## config.mk

```make
export PLATFORM = ihp-sg13g2
export DESIGN_NAME = demux_de_control_receptor
export DESIGN_NICKNAME = d
export VERILOG_FILES = /design/src/rtl/demux_de_control_receptor.sv
export SDC_FILE = /design/constraint.sdc
export NUM_CORES = 1
export LEC_CHECK = 0
export BUFFER_PORTS_ARGS = -buffer_cell sg13g2_buf_2
export CORE_ASPECT_RATIO = 1.4
export CORE_MARGIN = 25
export CORE_UTILIZATION = 40
export CTS_CLUSTER_DIAMETER = 120
export CTS_CLUSTER_SIZE = 6
export DETAILED_ROUTE_END_ITERATION = 8
export PLACE_DENSITY = 0.74
export SYNTH_ARGS = -nofsm -noshare
export SYNTH_HDL_FRONTEND = slang
export SYNTH_SLANG_ARGS = --single-unit
export TNS_END_PERCENT = 5
```

## constraint.sdc

```tcl
create_clock -name CLK -period 1.2 [get_ports CLK]
set_input_delay 0.06 -clock CLK [delete_from_list [all_inputs] [get_ports CLK]]
set_output_delay 0.06 -clock CLK [all_outputs]
set_load 0.03 [all_outputs]
```

## src/rtl/demux_de_control_receptor.sv

```systemverilog
// Receive-side symbol demux: sorts link bytes into control symbols and payload,
// and tracks ordered-set / packet framing for the Rx buffer logic.
//
// state | meaning
// IDLE  | between frames; only IDL/PAD are quiet, COM opens an ordered set
// OS    | inside an ordered set (COM, SKP, FTS symbols)
// PKT   | inside a packet opened by STP/SDP; payload bytes are counted

`ifndef COM
`define COM 8'hBC
`endif
`ifndef PAD
`define PAD 8'hF7
`endif
`ifndef SKP
`define SKP 8'h1C
`endif
`ifndef STP
`define STP 8'hFB
`endif
`ifndef SDP
`define SDP 8'h5C
`endif
`ifndef END
`define END 8'hFD
`endif
`ifndef EDB
`define EDB 8'hFE
`endif
`ifndef FTS
`define FTS 8'h3C
`endif
`ifndef IDL
`define IDL 8'h7C
`endif

module demux_de_control_receptor #(
  parameter int MAX_LEN = 64,
  parameter int LEN_W   = 7
) (
  input  logic             CLK,
  input  logic             RESET,
  input  logic [7:0]       IN,
  input  logic             IN_VALID,
  output logic [3:0]       CONTROL,
  output logic [7:0]       Rx_Buffer,
  output logic             DATA_VALID,
  output logic             PKT_START,
  output logic             PKT_END,
  output logic             PKT_ABORT,
  output logic [LEN_W-1:0] PKT_LEN,
  output logic             ERROR
);

  localparam logic [3:0] C_COM = 4'd0, C_PAD = 4'd1, C_SKP = 4'd2, C_STP = 4'd3,
                         C_SDP = 4'd4, C_END = 4'd5, C_EDB = 4'd6, C_FTS = 4'd7,
                         C_IDL = 4'd8, C_DATA = 4'd9, C_UNK = 4'd15;
  localparam logic [LEN_W-1:0] MAX_CNT = LEN_W'(MAX_LEN);

  typedef enum logic [1:0] {IDLE, OS, PKT} state_t;

  state_t           state_q, state_d;
  logic [LEN_W-1:0] cnt_q, cnt_d;
  logic [LEN_W-1:0] len_q, len_d;
  logic [3:0]       control_q, control_d;
  logic [7:0]       rx_q, rx_d;
  logic             dv_q, dv_d;
  logic             start_q, start_d;
  logic             end_q, end_d;
  logic             abort_q, abort_d;
  logic             err_q, err_d;
  logic [3:0]       cls;

  function automatic logic [3:0] decode(input logic [7:0] b);
    case (b)
      `COM:    decode = C_COM;
      `PAD:    decode = C_PAD;
      `SKP:    decode = C_SKP;
      `STP:    decode = C_STP;
      `SDP:    decode = C_SDP;
      `END:    decode = C_END;
      `EDB:    decode = C_EDB;
      `FTS:    decode = C_FTS;
      `IDL:    decode = C_IDL;
      default: decode = C_UNK;
    endcase
  endfunction

  always_comb begin
    cls       = decode(IN);
    state_d   = state_q;
    cnt_d     = cnt_q;
    len_d     = len_q;
    control_d = control_q;
    rx_d      = rx_q;
    dv_d      = 1'b0;
    start_d   = 1'b0;
    end_d     = 1'b0;
    abort_d   = 1'b0;
    err_d     = 1'b0;
    if (IN_VALID) begin
      control_d = cls;
      case (state_q)
        IDLE: begin
          if (cls == C_COM) begin
            state_d = OS;
          end else if (cls == C_STP || cls == C_SDP) begin
            state_d = PKT;
            start_d = 1'b1;
            cnt_d   = '0;
          end else if (cls != C_IDL && cls != C_PAD) begin
            err_d = 1'b1;
          end
        end
        OS: begin
          if (cls == C_IDL || cls == C_PAD) begin
            state_d = IDLE;
          end else if (cls == C_STP || cls == C_SDP) begin
            state_d = PKT;
            start_d = 1'b1;
            cnt_d   = '0;
          end else if (cls != C_SKP && cls != C_FTS && cls != C_COM) begin
            err_d   = 1'b1;
            state_d = IDLE;
          end
        end
        PKT: begin
          if (cls == C_END) begin
            state_d = IDLE;
            end_d   = 1'b1;
            len_d   = cnt_q;
          end else if (cls == C_EDB) begin
            state_d = IDLE;
            abort_d = 1'b1;
            cnt_d   = '0;
          end else if (cls == C_STP || cls == C_SDP) begin
            // nested start: drop the open packet and begin a fresh one
            err_d   = 1'b1;
            abort_d = 1'b1;
            start_d = 1'b1;
            cnt_d   = '0;
          end else if (cnt_q >= MAX_CNT) begin
            control_d = C_DATA;
            err_d     = 1'b1;
            abort_d   = 1'b1;
            state_d   = IDLE;
            cnt_d     = '0;
          end else begin
            control_d = C_DATA;
            rx_d      = IN;
            dv_d      = 1'b1;
            if (cnt_q != '1) cnt_d = cnt_q + 1'b1;
          end
        end
        default: state_d = IDLE;
      endcase
    end
  end

  always_ff @(posedge CLK) begin
    if (RESET) begin
      state_q   <= IDLE;
      cnt_q     <= '0;
      len_q     <= '0;
      control_q <= C_IDL;
      rx_q      <= '0;
      dv_q      <= 1'b0;
      start_q   <= 1'b0;
      end_q     <= 1'b0;
      abort_q   <= 1'b0;
      err_q     <= 1'b0;
    end else begin
      state_q   <= state_d;
      cnt_q     <= cnt_d;
      len_q     <= len_d;
      control_q <= control_d;
      rx_q      <= rx_d;
      dv_q      <= dv_d;
      start_q   <= start_d;
      end_q     <= end_d;
      abort_q   <= abort_d;
      err_q     <= err_d;
    end
  end

  assign CONTROL    = control_q;
  assign Rx_Buffer  = rx_q;
  assign DATA_VALID = dv_q;
  assign PKT_START  = start_q;
  assign PKT_END    = end_q;
  assign PKT_ABORT  = abort_q;
  assign PKT_LEN    = len_q;
  assign ERROR      = err_q;

endmodule

```

## ihp-sg13g2_excerpts/config.mk

```make
# Excerpt of ihp-sg13g2/config.mk
# A value set with ?= is a default, which the design's own settings replace.
export DONT_USE_CELLS += \
sg13g2_lgcp_1 \
sg13g2_sighold \
sg13g2_slgcp_1 \
sg13g2_dfrbp_2
export IO_PLACER_V ?= Metal2
export IO_PLACER_H ?= Metal3
export MIN_ROUTING_LAYER    ?= Metal2
export MAX_ROUTING_LAYER    ?= Metal5
```

## ihp-sg13g2_excerpts/tech.lef

```lef
# Excerpt of ihp-sg13g2/lef/sg13g2_tech.lef
LAYER Metal1
  TYPE ROUTING ;
  DIRECTION HORIZONTAL ;
  PITCH 0.42 ;
  WIDTH 0.16 ;
END Metal1
LAYER Metal2
  TYPE ROUTING ;
  DIRECTION VERTICAL ;
  PITCH 0.48 ;
  WIDTH 0.20 ;
END Metal2
LAYER Metal3
  TYPE ROUTING ;
  DIRECTION HORIZONTAL ;
  PITCH 0.42 ;
  WIDTH 0.20 ;
END Metal3
LAYER Metal4
  TYPE ROUTING ;
  DIRECTION VERTICAL ;
  PITCH 0.48 ;
  WIDTH 0.20 ;
END Metal4
LAYER Metal5
  TYPE ROUTING ;
  DIRECTION HORIZONTAL ;
  PITCH 0.42 ;
  WIDTH 0.20 ;
END Metal5
# Excerpt of ihp-sg13g2/lef/sg13g2_stdcell.lef
SITE CoreSite
  CLASS CORE ;
  SIZE 0.48 BY 3.78 ;
END CoreSite
```

## ihp-sg13g2_excerpts/setRC.tcl

```tcl
# Excerpt of ihp-sg13g2/setRC.tcl
# kohm/um and pF/um, for estimates until the routed wires are extracted.
set_layer_rc -layer Metal2 -resistance 2.53519E-03 -capacitance 1.69121E-04
set_layer_rc -layer Metal3 -resistance 1.54329E-03 -capacitance 1.82832E-04
set_layer_rc -layer Metal4 -resistance 6.31424E-04 -capacitance 1.66454E-04
set_layer_rc -layer Metal5 -resistance 6.84051E-04 -capacitance 8.57431E-05
set_wire_rc -signal -resistance 2.07259E-03 -capacitance 1.73072E-04
set_wire_rc -clock -resistance 2.48603E-03 -capacitance 1.44812E-04
```

## ihp-sg13g2_excerpts/cells.lib

```liberty
/* An excerpt, not the whole library; the values are those that the flow read. It holds, for a
   selection of cell families, the type with the most instances after synthesis (run 1). It also
   covers part of the worst setup path after layout (run 1). Delay tables are given for some arcs of
   that path, cut to the rows and columns near its slews and loads. Of an arc's conditions, only
   those that set its delay on the path are kept. Further tables are examples, with their first few
   index points only. Everything else is left out. */
/* ihp-sg13g2/lib/sg13g2_stdcell_typ_1p20V_25C.lib */
library (sg13g2_stdcell_typ_1p20V_25C) {
  delay_model : table_lookup;
  capacitive_load_unit (1,pf);
  leakage_power_unit : "1pW";
  time_unit : "1ns";
  voltage_unit : "1V";
  nom_temperature : 25;
  nom_voltage : 1.2;
  operating_conditions (sg13g2_stdcell_typ_1p20V_25C) {
    process : 1;
    temperature : 25;
    voltage : 1.2;
  }
  lu_table_template (TIMING_DELAY_7x7ds1) {
    variable_1 : input_net_transition;
    variable_2 : total_output_net_capacitance;
  }
  power_lut_template (passive_POWER_7x1ds1) {
    variable_1 : input_transition_time;
  }
  cell (sg13g2_and3_1) {
    area : 12.7008;
    pin (X) {
      direction : "output";
      function : "(A*B*C)";
      timing () {
        related_pin : "B";
        timing_sense : positive_unate;
        timing_type : combinational;
        cell_rise (TIMING_DELAY_7x7ds1) {
          index_1 ("0.174, 0.3294");
          index_2 ("0.001, 0.0234, 0.039");
          values ( \
            "0.152556, 0.230409, 0.27465", \
            "0.186527, 0.267492, 0.311633" \
          );
        }
      }
    }
    pin (A) {
      direction : "input";
      capacitance : 0.00253572;
      rise_capacitance : 0.0025286;
      fall_capacitance : 0.00254283;
    }
    pin (B) {
      direction : "input";
      capacitance : 0.00251441;
      rise_capacitance : 0.00255653;
      fall_capacitance : 0.00247229;
    }
    pin (C) {
      direction : "input";
      capacitance : 0.00252248;
      rise_capacitance : 0.00257661;
      fall_capacitance : 0.00246835;
    }
  }
  cell (sg13g2_buf_1) {
    area : 7.2576;
    pin (X) {
      direction : "output";
      function : "A";
      timing () {
        related_pin : "A";
        timing_sense : positive_unate;
        timing_type : combinational;
        cell_rise (TIMING_DELAY_7x7ds1) {
          index_1 ("0.0186, 0.0966, 0.174");
          index_2 ("0.001, 0.0234");
          values ( \
            "0.0497009, 0.115315", \
            "0.0829743, 0.149228", \
            "0.103788, 0.170779" \
          );
        }
      }
    }
    pin (A) {
      direction : "input";
      capacitance : 0.00226339;
      rise_capacitance : 0.00229273;
      fall_capacitance : 0.00223405;
    }
  }
  cell (sg13g2_dfrbpq_1) {
    area : 48.9888;
    cell_leakage_power : 510.516;
    pin (Q) {
      direction : "output";
      function : "IQ";
      timing () {
        related_pin : "CLK";
        timing_sense : non_unate;
        timing_type : rising_edge;
        cell_rise (TIMING_DELAY_7x7ds1) {
          index_1 ("0.0186, 0.0966, 0.174");
          index_2 ("0.0234, 0.039");
          values ( \
            "0.221556, 0.264872", \
            "0.259702, 0.303134", \
            "0.28525, 0.328671" \
          );
        }
      }
    }
    pin (CLK) {
      direction : "input";
      capacitance : 0.00276968;
      rise_capacitance : 0.00296935;
      fall_capacitance : 0.00253673;
      internal_power () {
        rise_power (passive_POWER_7x1ds1) {
          index_1 ("0.0186, 0.0966");
          values ( \
            "0.0110468, 0.0106605" \
          );
        }
      }
    }
    pin (D) {
      direction : "input";
      capacitance : 0.00141962;
      rise_capacitance : 0.00140953;
      fall_capacitance : 0.00142972;
    }
    pin (RESET_B) {
      direction : "input";
      capacitance : 0.00508666;
      rise_capacitance : 0.00509659;
      fall_capacitance : 0.00507838;
    }
    ff (IQ,IQN) {
      clear : "RESET_B'";
      clocked_on : "CLK";
      next_state : "D";
    }
  }
  cell (sg13g2_mux2_1) {
    area : 18.144;
    cell_leakage_power : 246.339;
    pin (X) {
      direction : "output";
      function : "(!S*A0)+(S*A1)";
      timing () {
        related_pin : "S";
        timing_sense : negative_unate;
        timing_type : combinational;
        when : "(A0 * !A1)";
        cell_fall (TIMING_DELAY_7x7ds1) {
          index_1 ("0.0186, 0.0966, 0.174");
          index_2 ("0.001, 0.0234");
          values ( \
            "0.138607, 0.204684", \
            "0.171992, 0.237997", \
            "0.193266, 0.259153" \
          );
        }
      }
    }
    pin (A0) {
      direction : "input";
      capacitance : 0.00278055;
      rise_capacitance : 0.00282301;
      fall_capacitance : 0.00273808;
    }
    pin (A1) {
      direction : "input";
      capacitance : 0.00288461;
      rise_capacitance : 0.0029269;
      fall_capacitance : 0.00284232;
    }
    pin (S) {
      direction : "input";
      capacitance : 0.00505031;
      rise_capacitance : 0.00509659;
      fall_capacitance : 0.00500403;
    }
  }
  cell (sg13g2_nand2_1) {
    area : 7.2576;
    cell_leakage_power : 81.2456;
    pin (Y) {
      direction : "output";
      function : "!(A*B)";
    }
    pin (A) {
      direction : "input";
      capacitance : 0.00288593;
      rise_capacitance : 0.00292764;
      fall_capacitance : 0.00284422;
    }
    pin (B) {
      direction : "input";
      capacitance : 0.00297812;
      rise_capacitance : 0.00309603;
      fall_capacitance : 0.0028602;
    }
  }
  cell (sg13g2_nand2b_1) {
    area : 9.072;
    pin (Y) {
      direction : "output";
      function : "!(!A_N*B)";
      timing () {
        related_pin : "B";
        timing_sense : negative_unate;
        timing_type : combinational;
        cell_fall (TIMING_DELAY_7x7ds1) {
          index_1 ("0.0966, 0.174, 0.3294");
          index_2 ("0.001, 0.0234");
          values ( \
            "0.0611691, 0.167966", \
            "0.0754259, 0.198831", \
            "0.0940075, 0.24977" \
          );
        }
      }
    }
    pin (A_N) {
      direction : "input";
      capacitance : 0.00224218;
      rise_capacitance : 0.0022721;
      fall_capacitance : 0.00221226;
    }
    pin (B) {
      direction : "input";
      capacitance : 0.00302537;
      rise_capacitance : 0.00314371;
      fall_capacitance : 0.00290704;
    }
  }
  cell (sg13g2_nor2_1) {
    area : 7.2576;
    cell_leakage_power : 82.9235;
    pin (Y) {
      direction : "output";
      function : "!(A+B)";
    }
    pin (A) {
      direction : "input";
      capacitance : 0.00304068;
      rise_capacitance : 0.00301218;
      fall_capacitance : 0.00306918;
    }
    pin (B) {
      direction : "input";
      capacitance : 0.00291906;
      rise_capacitance : 0.00299277;
      fall_capacitance : 0.00284534;
    }
  }
  cell (sg13g2_nor3_1) {
    area : 9.072;
    pin (Y) {
      direction : "output";
      function : "!(A+B+C)";
      timing () {
        related_pin : "B";
        timing_sense : negative_unate;
        timing_type : combinational;
        cell_rise (TIMING_DELAY_7x7ds1) {
          index_1 ("0.0186, 0.0966");
          index_2 ("0.001, 0.0234, 0.039");
          values ( \
            "0.0713288, 0.270165, 0.406929", \
            "0.0964829, 0.298894, 0.436026" \
          );
        }
      }
    }
    pin (A) {
      direction : "input";
      capacitance : 0.00301098;
      rise_capacitance : 0.00297013;
      fall_capacitance : 0.00305182;
    }
    pin (B) {
      direction : "input";
      capacitance : 0.00302226;
      rise_capacitance : 0.00301265;
      fall_capacitance : 0.00303188;
    }
    pin (C) {
      direction : "input";
      capacitance : 0.00289876;
      rise_capacitance : 0.00297618;
      fall_capacitance : 0.00282134;
    }
  }
  cell (sg13g2_o21ai_1) {
    area : 9.072;
    cell_leakage_power : 126.64;
    pin (Y) {
      direction : "output";
      function : "!((A1+A2)*B1)";
    }
    pin (A1) {
      direction : "input";
      capacitance : 0.00337155;
      rise_capacitance : 0.00346418;
      fall_capacitance : 0.00327892;
    }
    pin (A2) {
      direction : "input";
      capacitance : 0.0033406;
      rise_capacitance : 0.00352754;
      fall_capacitance : 0.00315366;
    }
    pin (B1) {
      direction : "input";
      capacitance : 0.00320963;
      rise_capacitance : 0.00329962;
      fall_capacitance : 0.00311964;
    }
  }
}
```

Yosys cells after proc, flatten, opt, wreduce, memory -nomap -nowiden
Index checks and enable logic that the tools add are counted.
- flip-flop bits (word level): 33
- input bits: 11
- order comparisons: 1
- eq/ne operators: 30
- reduce and logical (&&, ||, !) cells: 17
- bitwise gates (word level): 6
- mux-type cells: 44
- add/subtract/negate cells: 1
- operators by type and width (cell ; count):
    2-to-1 mux 7 bit ; 8
    == test 8 bit, second input constant ; 5
    case mux 4 bit (9 select lines) ; 1
    case mux 7 bit (3 select lines) ; 1
    2-to-1 mux 1 bit ; 18
    2-to-1 mux 2 bit ; 9
    == test 8 x 7 -> 1 bit, second input constant ; 2
    2-to-1 mux 4 bit ; 4
    inequality test 4 bit, second input constant ; 4
    == test 4 x 3 -> 1 bit, second input constant ; 3
    AND reduction 6 bit ; 2
    == test 8 x 5 -> 1 bit, second input constant ; 1
    == test 8 x 6 -> 1 bit, second input constant ; 1
    adder 7 x 1 -> 7 bit, second input constant ; 1
    >= comparator 7 bit, second input constant ; 1
    inequality test 7 bit, second input constant ; 1
    inequality test 2 bit, second input constant ; 3
    inverter 1 bit ; 6
    case mux 1 bit (3 select lines) ; 2
    case mux 2 bit (3 select lines) ; 1
    OR reduction 6 bit ; 1
    inequality test 5 bit, second input constant ; 1
    AND reduction 5 bit ; 1
    == test 4 x 1 -> 1 bit, second input constant ; 1
    18 further kinds ; 21

Logic depth before layout (Yosys ltp)
Gate-level depths: netlist (run 1).
- depth in word-level cells: 9
- gate-level depth with buffers: 7
- mapped depth without buffers: 5

Worst setup path after synthesis (run 1)
OpenSTA, ideal clock, no wires.
- kind: register to register
- start point: register state_q[1]
- end point: register rx_q[1], in the netlist Rx_Buffer[1]
- library setup time: 0.122 ns
- buffers on the path: 1
- stages on the path, launching flop included: 6
- arrival: 1.067 ns
- setup slack: 0.012 ns
- path through: dfrbpq_1 -> nand2b_1 -> nor3_1 -> and3_1 -> buf_8 -> mux2_1
- cells in the longest elaborated chain, start to end: 2
- RTL lines (item ; RTL line ; RTL):
    start: declaration ; 62 ; state_t state_q, state_d;
    start signal: assignment ; 173 ; state_q <= state_d;
    == test 2 bit ; 103 ; case (state_q)
    AND reduction 6 bit (no source line) ; - ;
    end signal: assignment ; 177 ; rx_q <= rx_d;
    end: declaration ; 66 ; logic [7:0] rx_q, rx_d;
Every way passes these cells.
A chain may end at the register's enable or synchronous reset.

Worst setup path after layout (run 1)
- start point: register state_q[1]
- end point: register rx_q[6], in the netlist Rx_Buffer[6]
Same word-level chain as after synthesis.

Use of the excerpt's cells after synthesis (run 1)
- cells by type (cell type ; count ; area (µm²)):
    dfrbpq_1 ; 33 ; 1616.6
    nor2_1 ; 18 ; 130.6
    mux2_1 ; 16 ; 290.3
    nand2_1 ; 14 ; 101.6
    o21ai_1 ; 13 ; 117.9
    nor3_1 ; 12 ; 108.9
    nand2b_1 ; 5 ; 45.4
    buf_1 ; 5 ; 36.3
    and3_1 ; 3 ; 38.1
    other types (20) ; 93 ; 981.6
    total ; 212 ; 3467.3

Slew, load and delay along the final worst setup path (run 1)
Loads are pin plus wire capacitance. Wire resistance can move a delay away from a plain table lookup.
- kind: register to register
- clock arrival at the launching flip-flop: 0.2238 ns
- arc by arc (cell type ; timing arc ; edges ; input wire delay (ns) ; input slew (ns) ; load capacitance (pF) ; arc delay (ns) ; arrival at the output (ns)):
    dfrbpq_1 ; CLK to Q ; rise to rise ; 0.0000 ; 0.0399 ; 0.0280 ; 0.2444 ; 0.4683
    nand2b_1 ; B to Y ; rise to fall ; 0.0006 ; 0.1193 ; 0.0107 ; 0.1138 ; 0.5827
    nor3_1 ; B to Y ; fall to rise ; 0.0000 ; 0.0822 ; 0.0121 ; 0.1919 ; 0.7746
    and3_1 ; B to X ; rise to rise ; 0.0001 ; 0.1857 ; 0.0068 ; 0.1754 ; 0.9501
    buf_1 ; A to X ; rise to rise ; 0.0000 ; 0.0480 ; 0.0224 ; 0.1250 ; 1.0752
    mux2_1 ; S to X ; rise to fall ; 0.0003 ; 0.0986 ; 0.0044 ; 0.1824 ; 1.2579
- arrival: 1.2580 ns
- data required time: 1.3074 ns
- setup slack: 0.0494 ns

==> results.py, run 1 <==
metrics = {
    "global_routing": {
        "grt_usage_pct": 5.00,
        "grt_first_pass_wirelength_mm": 11.4,
        "antenna_found_initial": 0,
        "overflow": 0,
        "grt_max_degree": 9,
        "grt_pass1_vias": 1792,
    },
    "timing": {
        "drv_fanout": 0,
        "hold_viol": 0,
        "rsz0062_at_grt": "true",
        "fin_crit_sh_pct": 95.9,
        "slew_headroom_pct": 84.1,
        "period_needed_ns": 1.15,
        "worst_slew_pin_slew_ns": 0.398,
        "timing.fmax_ghz": 0.869,
        "fin_skew_ns": 0.00516,
        "setup_tns_ns": 0,
        "maxSlewViolCount": 0,
        "setup_viol_count_final": 0,
    },
    "critical_path": {
        "crit_arrival_ns": 1.26,
        "r2r-start": "state_q[1]",
        "path_cells": "nand2b_1 > nor3_1 > and3_1 > buf_1 > mux2_1",
        "path_max_fanout": 6,
        "cp-start-kind": "flop",
        "max_stage_delay_ns": 0.24,
        "rrSetupSlack_ns": 0.05,
        "path_buf_inv": 1,
        "r2r_end": "Rx_Buffer[6]",
        "slowest_stage": "dfrbpq_1",
        "critical_path_class": "flop to flop",
        "crit_family": "simple AND/OR/NAND/NOR gates",
        "crit_start": "state_q[1]",
        "endpoint_kind": "flop",
        "ff2ff_path_depth": 5,
        "cp_data_required_time_ns": 1.31,
    },
    "route": {
        "wl_per_cell_um": 22.7,
        "drc": 0,
        "viasPerCell": 5.65,
        "wl_metal2_mm": 4.02,
        "wl_metal3_mm": 2.73,
        "drtIter0Drc": 155,
        "vias": 1745,
        "metal4_length_um": 282,
        "ant_nets": 0,
        "firstDrtPassIters": 4,
        "routed_wl_mm": 7.03,
    },
    "die": {
        "start_util_pct": 41.9,
        "core_area_mm2": 0.00828,
        "taps": 0,
        "die_x_um": 129,
        "die_h_um": 160,
        "die_area_mm2": 0.0206,
        "rows": 28,
        "io_pins": 35,
    },
    "cells_and_area": {
        "stdcell_count": 309,
        "layout_common_cells": "buf_2, dfrbpq_1, tiehi, inv_1",
        "fin_util_pct": 51.6,
        "fillCellCount": 504,
        "diodes": 0,
        "final_common_cell": "buf_2",
        "syn2layout_area_growth_pct": 23.3,
        "drive_above_1_share_pct": 17.8,
        "fin_nets": 315,
    },
    "run_status": {
        "status": "completed",
    },
    "synth": {
        "syn_inst": 212,
        "syn_avg_cell_area_um2": 16.4,
        "yosys_warnings": 1,
        "seq_area_frac_synth_pct": 46.6,
        "syn-cell-area_mm2": 0.00347,
        "synth.distinct_cells": 29,
        "synth_seq_cells": 33,
    },
    "clock_network": {
        "clk_path_buf_depth": 2,
        "clk_pin_slew_ns": 0.04,
        "numCtsBuffers": 9,
        "cts_htree_levels": 3,
        "insertion_delay_ns": 0.23,
        "cts_tree": "built",
        "clkSinkCount": 33,
        "cts-root-buf": "buf_4",
        "cts_hold_buf": 0,
    },
    "pwr": {
        "peakVddDrop_v": 0.00269,
        "p_leak_nw": 263,
        "total_power_mw": 2.19,
        "p_per_area_mw_per_mm2": 513,
    },
    "hold_path": {
        "hold_class": "input pin to flop",
        "hold_start": "IN_VALID",
        "holdPathEnd": "cnt_q[0]",
        "hold_depth": 3,
    },
    "job": {
        "cap_violations": 0,
    },
    "placement": {
        "gp_congestion": 0.482,
        "numPortBuffers": 34,
        "hpwl_mm": 5.56,
        "place_inst": 293,
    },
}
## cell usage after synthesis, drive strengths merged
cell | n | share of area [%]
nand4 | 7 | 2.2
nor2b | 13 | 3.4
xnor2 | 3 | 1.3
nor2 | 19 | 4.1
inv | 13 | 2.0
a22oi | 1 | 0.31
nor4 | 5 | 2.2
nand3b | 4 | 1.5
and4 | 3 | 1.3
or3 | 2 | 0.73
dfrbpq | 33 | 47
o21ai | 13 | 3.4
nor3 | 13 | 3.6
buf | 9 | 2.9
nand2b | 5 | 1.3
and2 | 11 | 2.9
mux2 | 16 | 8.4
or2 | 4 | 1.0
and3 | 3 | 1.1
nand2 | 14 | 2.9
tiehi | 1 | 0.21
a221oi | 8 | 3.3
a21oi | 12 | 3.3
## flip-flops by register name, summed over array words and instances, names as in the netlist
name	flops
ERROR	1
PKT_START	1
cnt_q	7
Rx_Buffer	8
CONTROL	4
PKT_END	1
state_q	2
DATA_VALID	1
PKT_ABORT	1
PKT_LEN	7
## cell type report
type	count	area [um2]	share of cell area (%)
inverters	13	70.8	1.65
clock buffers	9	131	3.05
multi-input cells	156	1680	39.3
clock inverters	7	38.1	0.891
tie cells	33	240	5.60
flip-flops and latches	33	1620	37.8
repair buffers	58	499	11.7
## repair_timing
item,CTS,global route
resized for setup,0,1
setup endpoints to repair,0,13
setup buffers,0,0
## stage by stage
step	setup slack, ns	cell area [um2]	hold WS (ns)
floorplan	0.0115	3700	0.253
global placement	-0.0502	4100	0.305
detailed placement	-0.0764	4100	0.296
CTS	0.0320	4270	0.0521
global route	-0.0404	4280	0.0561
finish	0.0494	4280	0.0729
## layer usage
layer	global-route usage [%]	part of all wire, %	vias to the layer above
Metal1	-	-	929
Metal2	13.7	57	766
Metal3	6.93	39	50
Metal4	0.0440	4.0	0
Metal5	0	0	-
## worst max path at each step
stage	to	slack (ns)	cells after the start
after floorplan	Rx_Buffer[1]	0.01	5
after global placement	cnt_q[2]	-0.05	7
after detailed placement	cnt_q[2]	-0.08	7
after CTS	Rx_Buffer[6]	0.03	5
after global routing	Rx_Buffer[5]	-0.04	5
final	Rx_Buffer[6]	0.05	5
## kinds of logic after synthesis
logic type / share of synthesized area (%)
xor+xnor: 1.26
simple gates: 28.2
compound gates: 10.4
other cells: 0.209
mux: 8.37
buf+inv: 4.97
flops: 46.6
## power breakdown
| part | internal [mW] | total (mW) | switching [mW] |
|---|---|---|---|
| Sequential | 1.49 | 1.49 | 0.00282 |
| Clock | 0.292 | 0.571 | 0.279 |
| Combinational | 0.0422 | 0.130 | 0.0879 |
| Total | 1.82 | 2.19 | 0.369 |
## tightest hold or removal path, stage by stage
cell and delay (ns):
buf_2 0.10, nand4_1 0.05, o21ai_1 0.05
Note: power is estimated with default switching activity, not from simulation.
==> inputs of run 2 (changes only) <==
- BUFFER_PORTS_ARGS: -buffer_cell sg13g2_buf_2 -> not set
- DONT_BUFFER_PORTS: not set -> 1
- PLACE_DENSITY: 0.74 -> 0.69
- clock period: 1.2 -> 1 ns (I/O delays scaled with it)
==> run 2 against run 1 <==
  * Power rose by 19%
  * Critical endpoint is now cnt_q[5]
  * Via count rose by 1.5%
  * Largest power group unchanged
  * Cell area down 0.64%
  * Routed wire length grew 3.6%
  * Sequential cell count stayed put
  * Hold slack lost 0.052 ns
  * Worst setup slack worse by 0.065 ns
  * The run now ends with negative setup slack unresolved
  * Register-to-register slack got worse by 0.07 ns
  * Maximum frequency is 13% higher
==> results.py, run 2 (same netlist as run 1, synthesis figures left out) <==
metrics = {
    "critical_path": {
        "ff2ff_path_depth": 5,
        "r2r-start": "state_q[1]",
        "cp_data_required_time_ns": 1.08,
        "crit_path_end": "cnt_q[5]",
        "rrSetupSlack_ns": -0.02,
        "cp-start-kind": "flop",
        "endpoint_kind": "flop",
        "r2r_end": "cnt_q[5]",
        "crit_arrival_ns": 1.10,
        "critical_path_class": "flop to flop",
        "path_max_fanout": 6,
        "crit_start": "state_q[1]",
    },
    "die": {
        "io_pins": 35,
        "start_util_pct": 41.9,
        "die_x_um": 129,
        "taps": 0,
        "die_area_mm2": 0.0206,
        "rows": 28,
        "core_area_mm2": 0.00828,
        "die_h_um": 160,
    },
    "timing": {
        "slew_headroom_pct": 91.1,
        "timing.final.ws_setup_ns": -0.0160,
        "maxSlewViolCount": 0,
        "hold_viol": 0,
        "fin_skew_ns": 0.00525,
        "drv_fanout": 0,
        "worst_slew_pin_slew_ns": 0.223,
        "setup_viol_count_final": 8,
        "fin_hold_ws_ns": 0.0204,
        "timing.fmax_ghz": 0.984,
        "rsz0062_at_grt": "true",
        "fin_crit_sh_pct": 102,
        "period_needed_ns": 1.02,
    },
    "route": {
        "firstDrtPassIters": 4,
        "drtIter0Drc": 177,
        "wl_per_cell_um": 24.2,
        "wl_metal3_mm": 2.84,
        "vias": 1771,
        "drc": 0,
        "ant_nets": 0,
        "metal4_length_um": 381,
        "routed_wl_mm": 7.28,
        "wl_metal2_mm": 4.06,
        "viasPerCell": 5.88,
    },
    "global_routing": {
        "antenna_found_initial": 0,
        "grt_max_degree": 26,
        "grt_pass1_vias": 1659,
        "overflow": 0,
        "grt_first_pass_wirelength_mm": 11.1,
        "grt_usage_pct": 5.03,
    },
    "hold_path": {
        "hold_class": "input pin to flop",
    },
    "cells_and_area": {
        "largest_reg_flops": 8,
        "drive_above_1_share_pct": 11.3,
        "diodes": 0,
        "final_cell_area_mm2": 0.00425,
        "layout_common_cells": "buf_1, tiehi, dfrbpq_1, inv_1, nor2_1",
        "final_common_cell": "buf_1",
        "fin_nets": 307,
        "syn2layout_area_growth_pct": 22.6,
    },
    "clock_network": {
        "cts_tree": "built",
        "clk_path_buf_depth": 2,
        "cts_htree_levels": 3,
        "cts-root-buf": "buf_4",
        "clkSinkCount": 33,
        "insertion_delay_ns": 0.23,
        "numCtsBuffers": 9,
        "clk_pin_slew_ns": 0.04,
    },
    "placement": {
        "numPortBuffers": 0,
        "dpl_cell_area_mm2": 0.00393,
        "hpwl_mm": 5.56,
        "gp_congestion": 0.465,
        "place_ws_ns": -0.135,
    },
    "run_status": {
        "status": "finished with violations",
        "failed_checks": "negative setup slack",
    },
    "job": {
        "cap_violations": 0,
    },
    "pwr": {
        "p_per_area_mw_per_mm2": 613,
        "peakVddDrop_v": 0.00414,
        "total_power_mw": 2.60,
        "p_leak_nw": 264,
    },
}
-- run 2: per-stage QoR --
step	util (%)	std cells	setup TNS, ns
global placement	47.5	274	-1.03
global route	51.3	301	-0.901
detailed placement	47.5	274	-1.19
CTS	50.5	296	-0.129
floorplan	-	244	-1.62
finish	51.3	301	-0.0666
-- run 2: worst min path at each step --
stage	from	to	slack (ns)	cells past startpoint
floorplan	IN[5]	state_q[0]	0.24	4
detailed placement	RESET	cnt_q[4]	0.12	1
finish	IN[2]	Rx_Buffer[2]	0.02	2
global placement	RESET	state_q[1]	0.13	1
global route	IN[4]	Rx_Buffer[4]	0.008	2
CTS	IN[0]	Rx_Buffer[0]	0.009	2
-- run 2: repair_timing --
item | CTS | global route
pin swaps | 3 | 4
endpoints found under the hold margin | 24 | 0
endpoints found under the setup margin | 24 | 25
gates resized for setup | 3 | 7
setup buffers | 4 | 0
hold buffers | 2 | 0
-- run 2: cell type report --
cell class	count	area, um2
tie	33	240
clock inverter	7	38.1
fill	504	4030
inverter	13	70.8
timing repair buffer	50	432
sequential	33	1620
clock buffer	9	131
multi-input combinational	156	1720
-- run 2: report_power, final --
group	switching, mW	total [mW]	internal, mW
logic	0.0727	0.113	0.0403
registers	0.0163	1.80	1.79
clock network	0.336	0.687	0.350
-- run 2: routing by layer --
metal | up-vias | global-route usage, % | share of wire [%]
Metal5 | - | 0 | 0
Metal4 | 0 | 0.0880 | 5.2
Metal3 | 67 | 7.23 | 39
Metal2 | 789 | 13.4 | 56
Metal1 | 915 | - | -
-- run 2: critical path: stages (launching register included) --
cell and delay, ns:
dfrbpq_2 0.21, or3_1 0.16, nor4_2 0.11, nand2b_2 0.14, a21oi_2 0.07, a221oi_1 0.17
==> inputs of run 3 (changes only) <==
- CORE_UTILIZATION: 40 -> 56
- PLACE_DENSITY: 0.69 -> 0.77
==> run 3 against run 2 <==
  * Critical path type unchanged
  * Critical path depth up 2
  * The flow still finishes with violations (negative setup slack)
  * Highest routed layer unchanged
  * Largest cell class unchanged
  * Worst setup slack worse by 0.036 ns
  * Clock-buffer cell count unchanged
  * Maximum frequency down 3.4%
  * Utilization up 21 points
==> results.py, run 3 (same netlist as run 1, synthesis figures left out) <==
metrics = {
    "run_status": {
        "status": "finished with violations",
        "failed_checks": "negative setup slack",
    },
    "placement": {
        "place_ws_ns": -0.0692,
        "hpwl_mm": 5.42,
        "gp_congestion": 0.472,
        "numPortBuffers": 0,
    },
    "hold_path": {
        "hold_start": "IN[0]",
        "hold_class": "input pin to flop",
        "hold_depth": 2,
    },
    "pwr": {
        "p_leak_nw": 121,
        "p_per_area_mw_per_mm2": 600,
        "peakVddDrop_v": 0.00478,
    },
    "timing": {
        "timing.fmax_ghz": 0.951,
        "rsz0062_at_grt": "true",
        "hold_viol": 0,
        "worst_slew_pin_slew_ns": 0.230,
        "fin_skew_ns": 0.00504,
        "slew_headroom_pct": 90.8,
        "setup_tns_ns": -0.334,
        "fin_crit_sh_pct": 105,
        "drv_fanout": 0,
        "setup_viol_count_final": 14,
        "timing.final.ws_setup_ns": -0.0515,
        "period_needed_ns": 1.05,
        "maxSlewViolCount": 0,
    },
    "cells_and_area": {
        "drive_above_1_share_pct": 11.5,
        "layout_common_cells": "buf_1, tiehi, dfrbpq_1, inv_1, nor2_1",
        "syn2layout_area_growth_pct": 24.5,
        "largest_reg_flops": 8,
        "diodes": 0,
        "fin_nets": 310,
        "final_common_cell": "buf_1",
    },
    "global_routing": {
        "grtUsagemetal3_pct": 8.08,
        "overflow": 0,
        "antenna_found_initial": 0,
        "grt_use_metal4_pct": 0.202,
        "top_usage_layer": "Metal2",
        "grt_first_pass_wirelength_mm": 11.0,
        "grt_usage_pct": 6.13,
        "gr-usage-metal2_pct": 17.6,
        "grt_pass1_vias": 1700,
        "grt_max_degree": 24,
    },
    "route": {
        "ant_nets": 0,
        "firstDrtPassIters": 4,
        "vias": 1737,
        "drtIter0Drc": 104,
        "drc": 0,
        "viasPerCell": 5.71,
        "wl_per_cell_um": 22.8,
        "routed_wl_mm": 6.92,
    },
    "die": {
        "die_area_mm2": 0.0167,
        "die_h_um": 143,
        "start_util_pct": 58.1,
        "die_x_um": 117,
        "io_pins": 35,
        "taps": 0,
        "rows": 24,
        "core_area_mm2": 0.00597,
    },
    "clock_network": {
        "clk_path_buf_depth": 2,
        "clkSinkCount": 33,
        "cts-root-buf": "buf_4",
        "numCtsBuffers": 9,
        "cts_htree_levels": 3,
        "insertion_delay_ns": 0.22,
        "cts_tree": "built",
        "clk_pin_slew_ns": 0.04,
    },
    "critical_path": {
        "critPathMostFrequentCell": "buf_1",
        "r2r-start": "state_q[1]",
        "path_max_fanout": 4,
        "cp_data_required_time_ns": 1.09,
        "endpoint_kind": "flop",
        "critical_path_class": "flop to flop",
        "path_cells": "or3_1 > nor4_2 > nand2b_2 > buf_1 > buf_1 > a221oi_1 > nor3_1",
        "slowest_stage": "dfrbpq_2",
        "max_stage_delay_ns": 0.20,
        "ff2ff_path_depth": 7,
        "rrSetupSlack_ns": -0.05,
        "crit_start": "state_q[1]",
        "cp-start-kind": "flop",
        "crit_arrival_ns": 1.15,
    },
    "job": {
        "cap_violations": 0,
    },
}
[run 3: report_power, final]
part	switching (mW)	internal (mW)	total (mW)
clock	0.314	0.350	0.664
sequential	0.0164	1.79	1.81
combinational	0.0750	0.0455	0.121
[run 3: metal layers]
| layer | vias up | wire length (um) |
|---|---|---|
| Metal5 | - | 0 |
| Metal4 | 0 | 371 |
| Metal3 | 53 | 2640 |
| Metal2 | 760 | 3910 |
| Metal1 | 924 | - |
[run 3: through the flow]
stage	instances	hold slack (ns)	util, %	power, mW	area, um2
global placement	276	0.121	66.2	1.91	3950
floorplan	244	0.243	-	1.92	3730
global route	304	0.00691	72.4	2.69	4320
CTS	297	0.0154	70.6	2.60	4210
detailed placement	276	0.120	66.2	1.92	3950
finish	304	0.0240	72.4	2.59	4320
[run 3: final cells by class]
class,count,area (um2)
clock buffers,9,131
tie cells,33,240
repair buffers,53,486
fillers,289,1650
multi-input cells,156,1730
inverters,13,70.8
clock inverters,7,38.1
flip-flops and latches,33,1620
[run 3: critical path, delay by kind of cell (launching register included)]
family                 cells  cell delay [ns]
buffers and inverters      2             0.15
AOI/OAI and AO/OA          1             0.03
DFF                        1             0.20
and+or+nand+nor            4             0.55
[run 3: what timing repair did]
action	in CTS	in global routing
hold buffers	4	0
hold endpoints to repair	23	0
setup buffers	1	3
endpoints found under the setup margin	21	26
pin swaps	3	7
resized for setup	3	11
[run 3: path summary, 6_finish.rpt]
path                        to
setup reg to reg      cnt_q[1]
hold reg to reg       cnt_q[4]
hold / removal    Rx_Buffer[0]
setup / recovery      cnt_q[1]
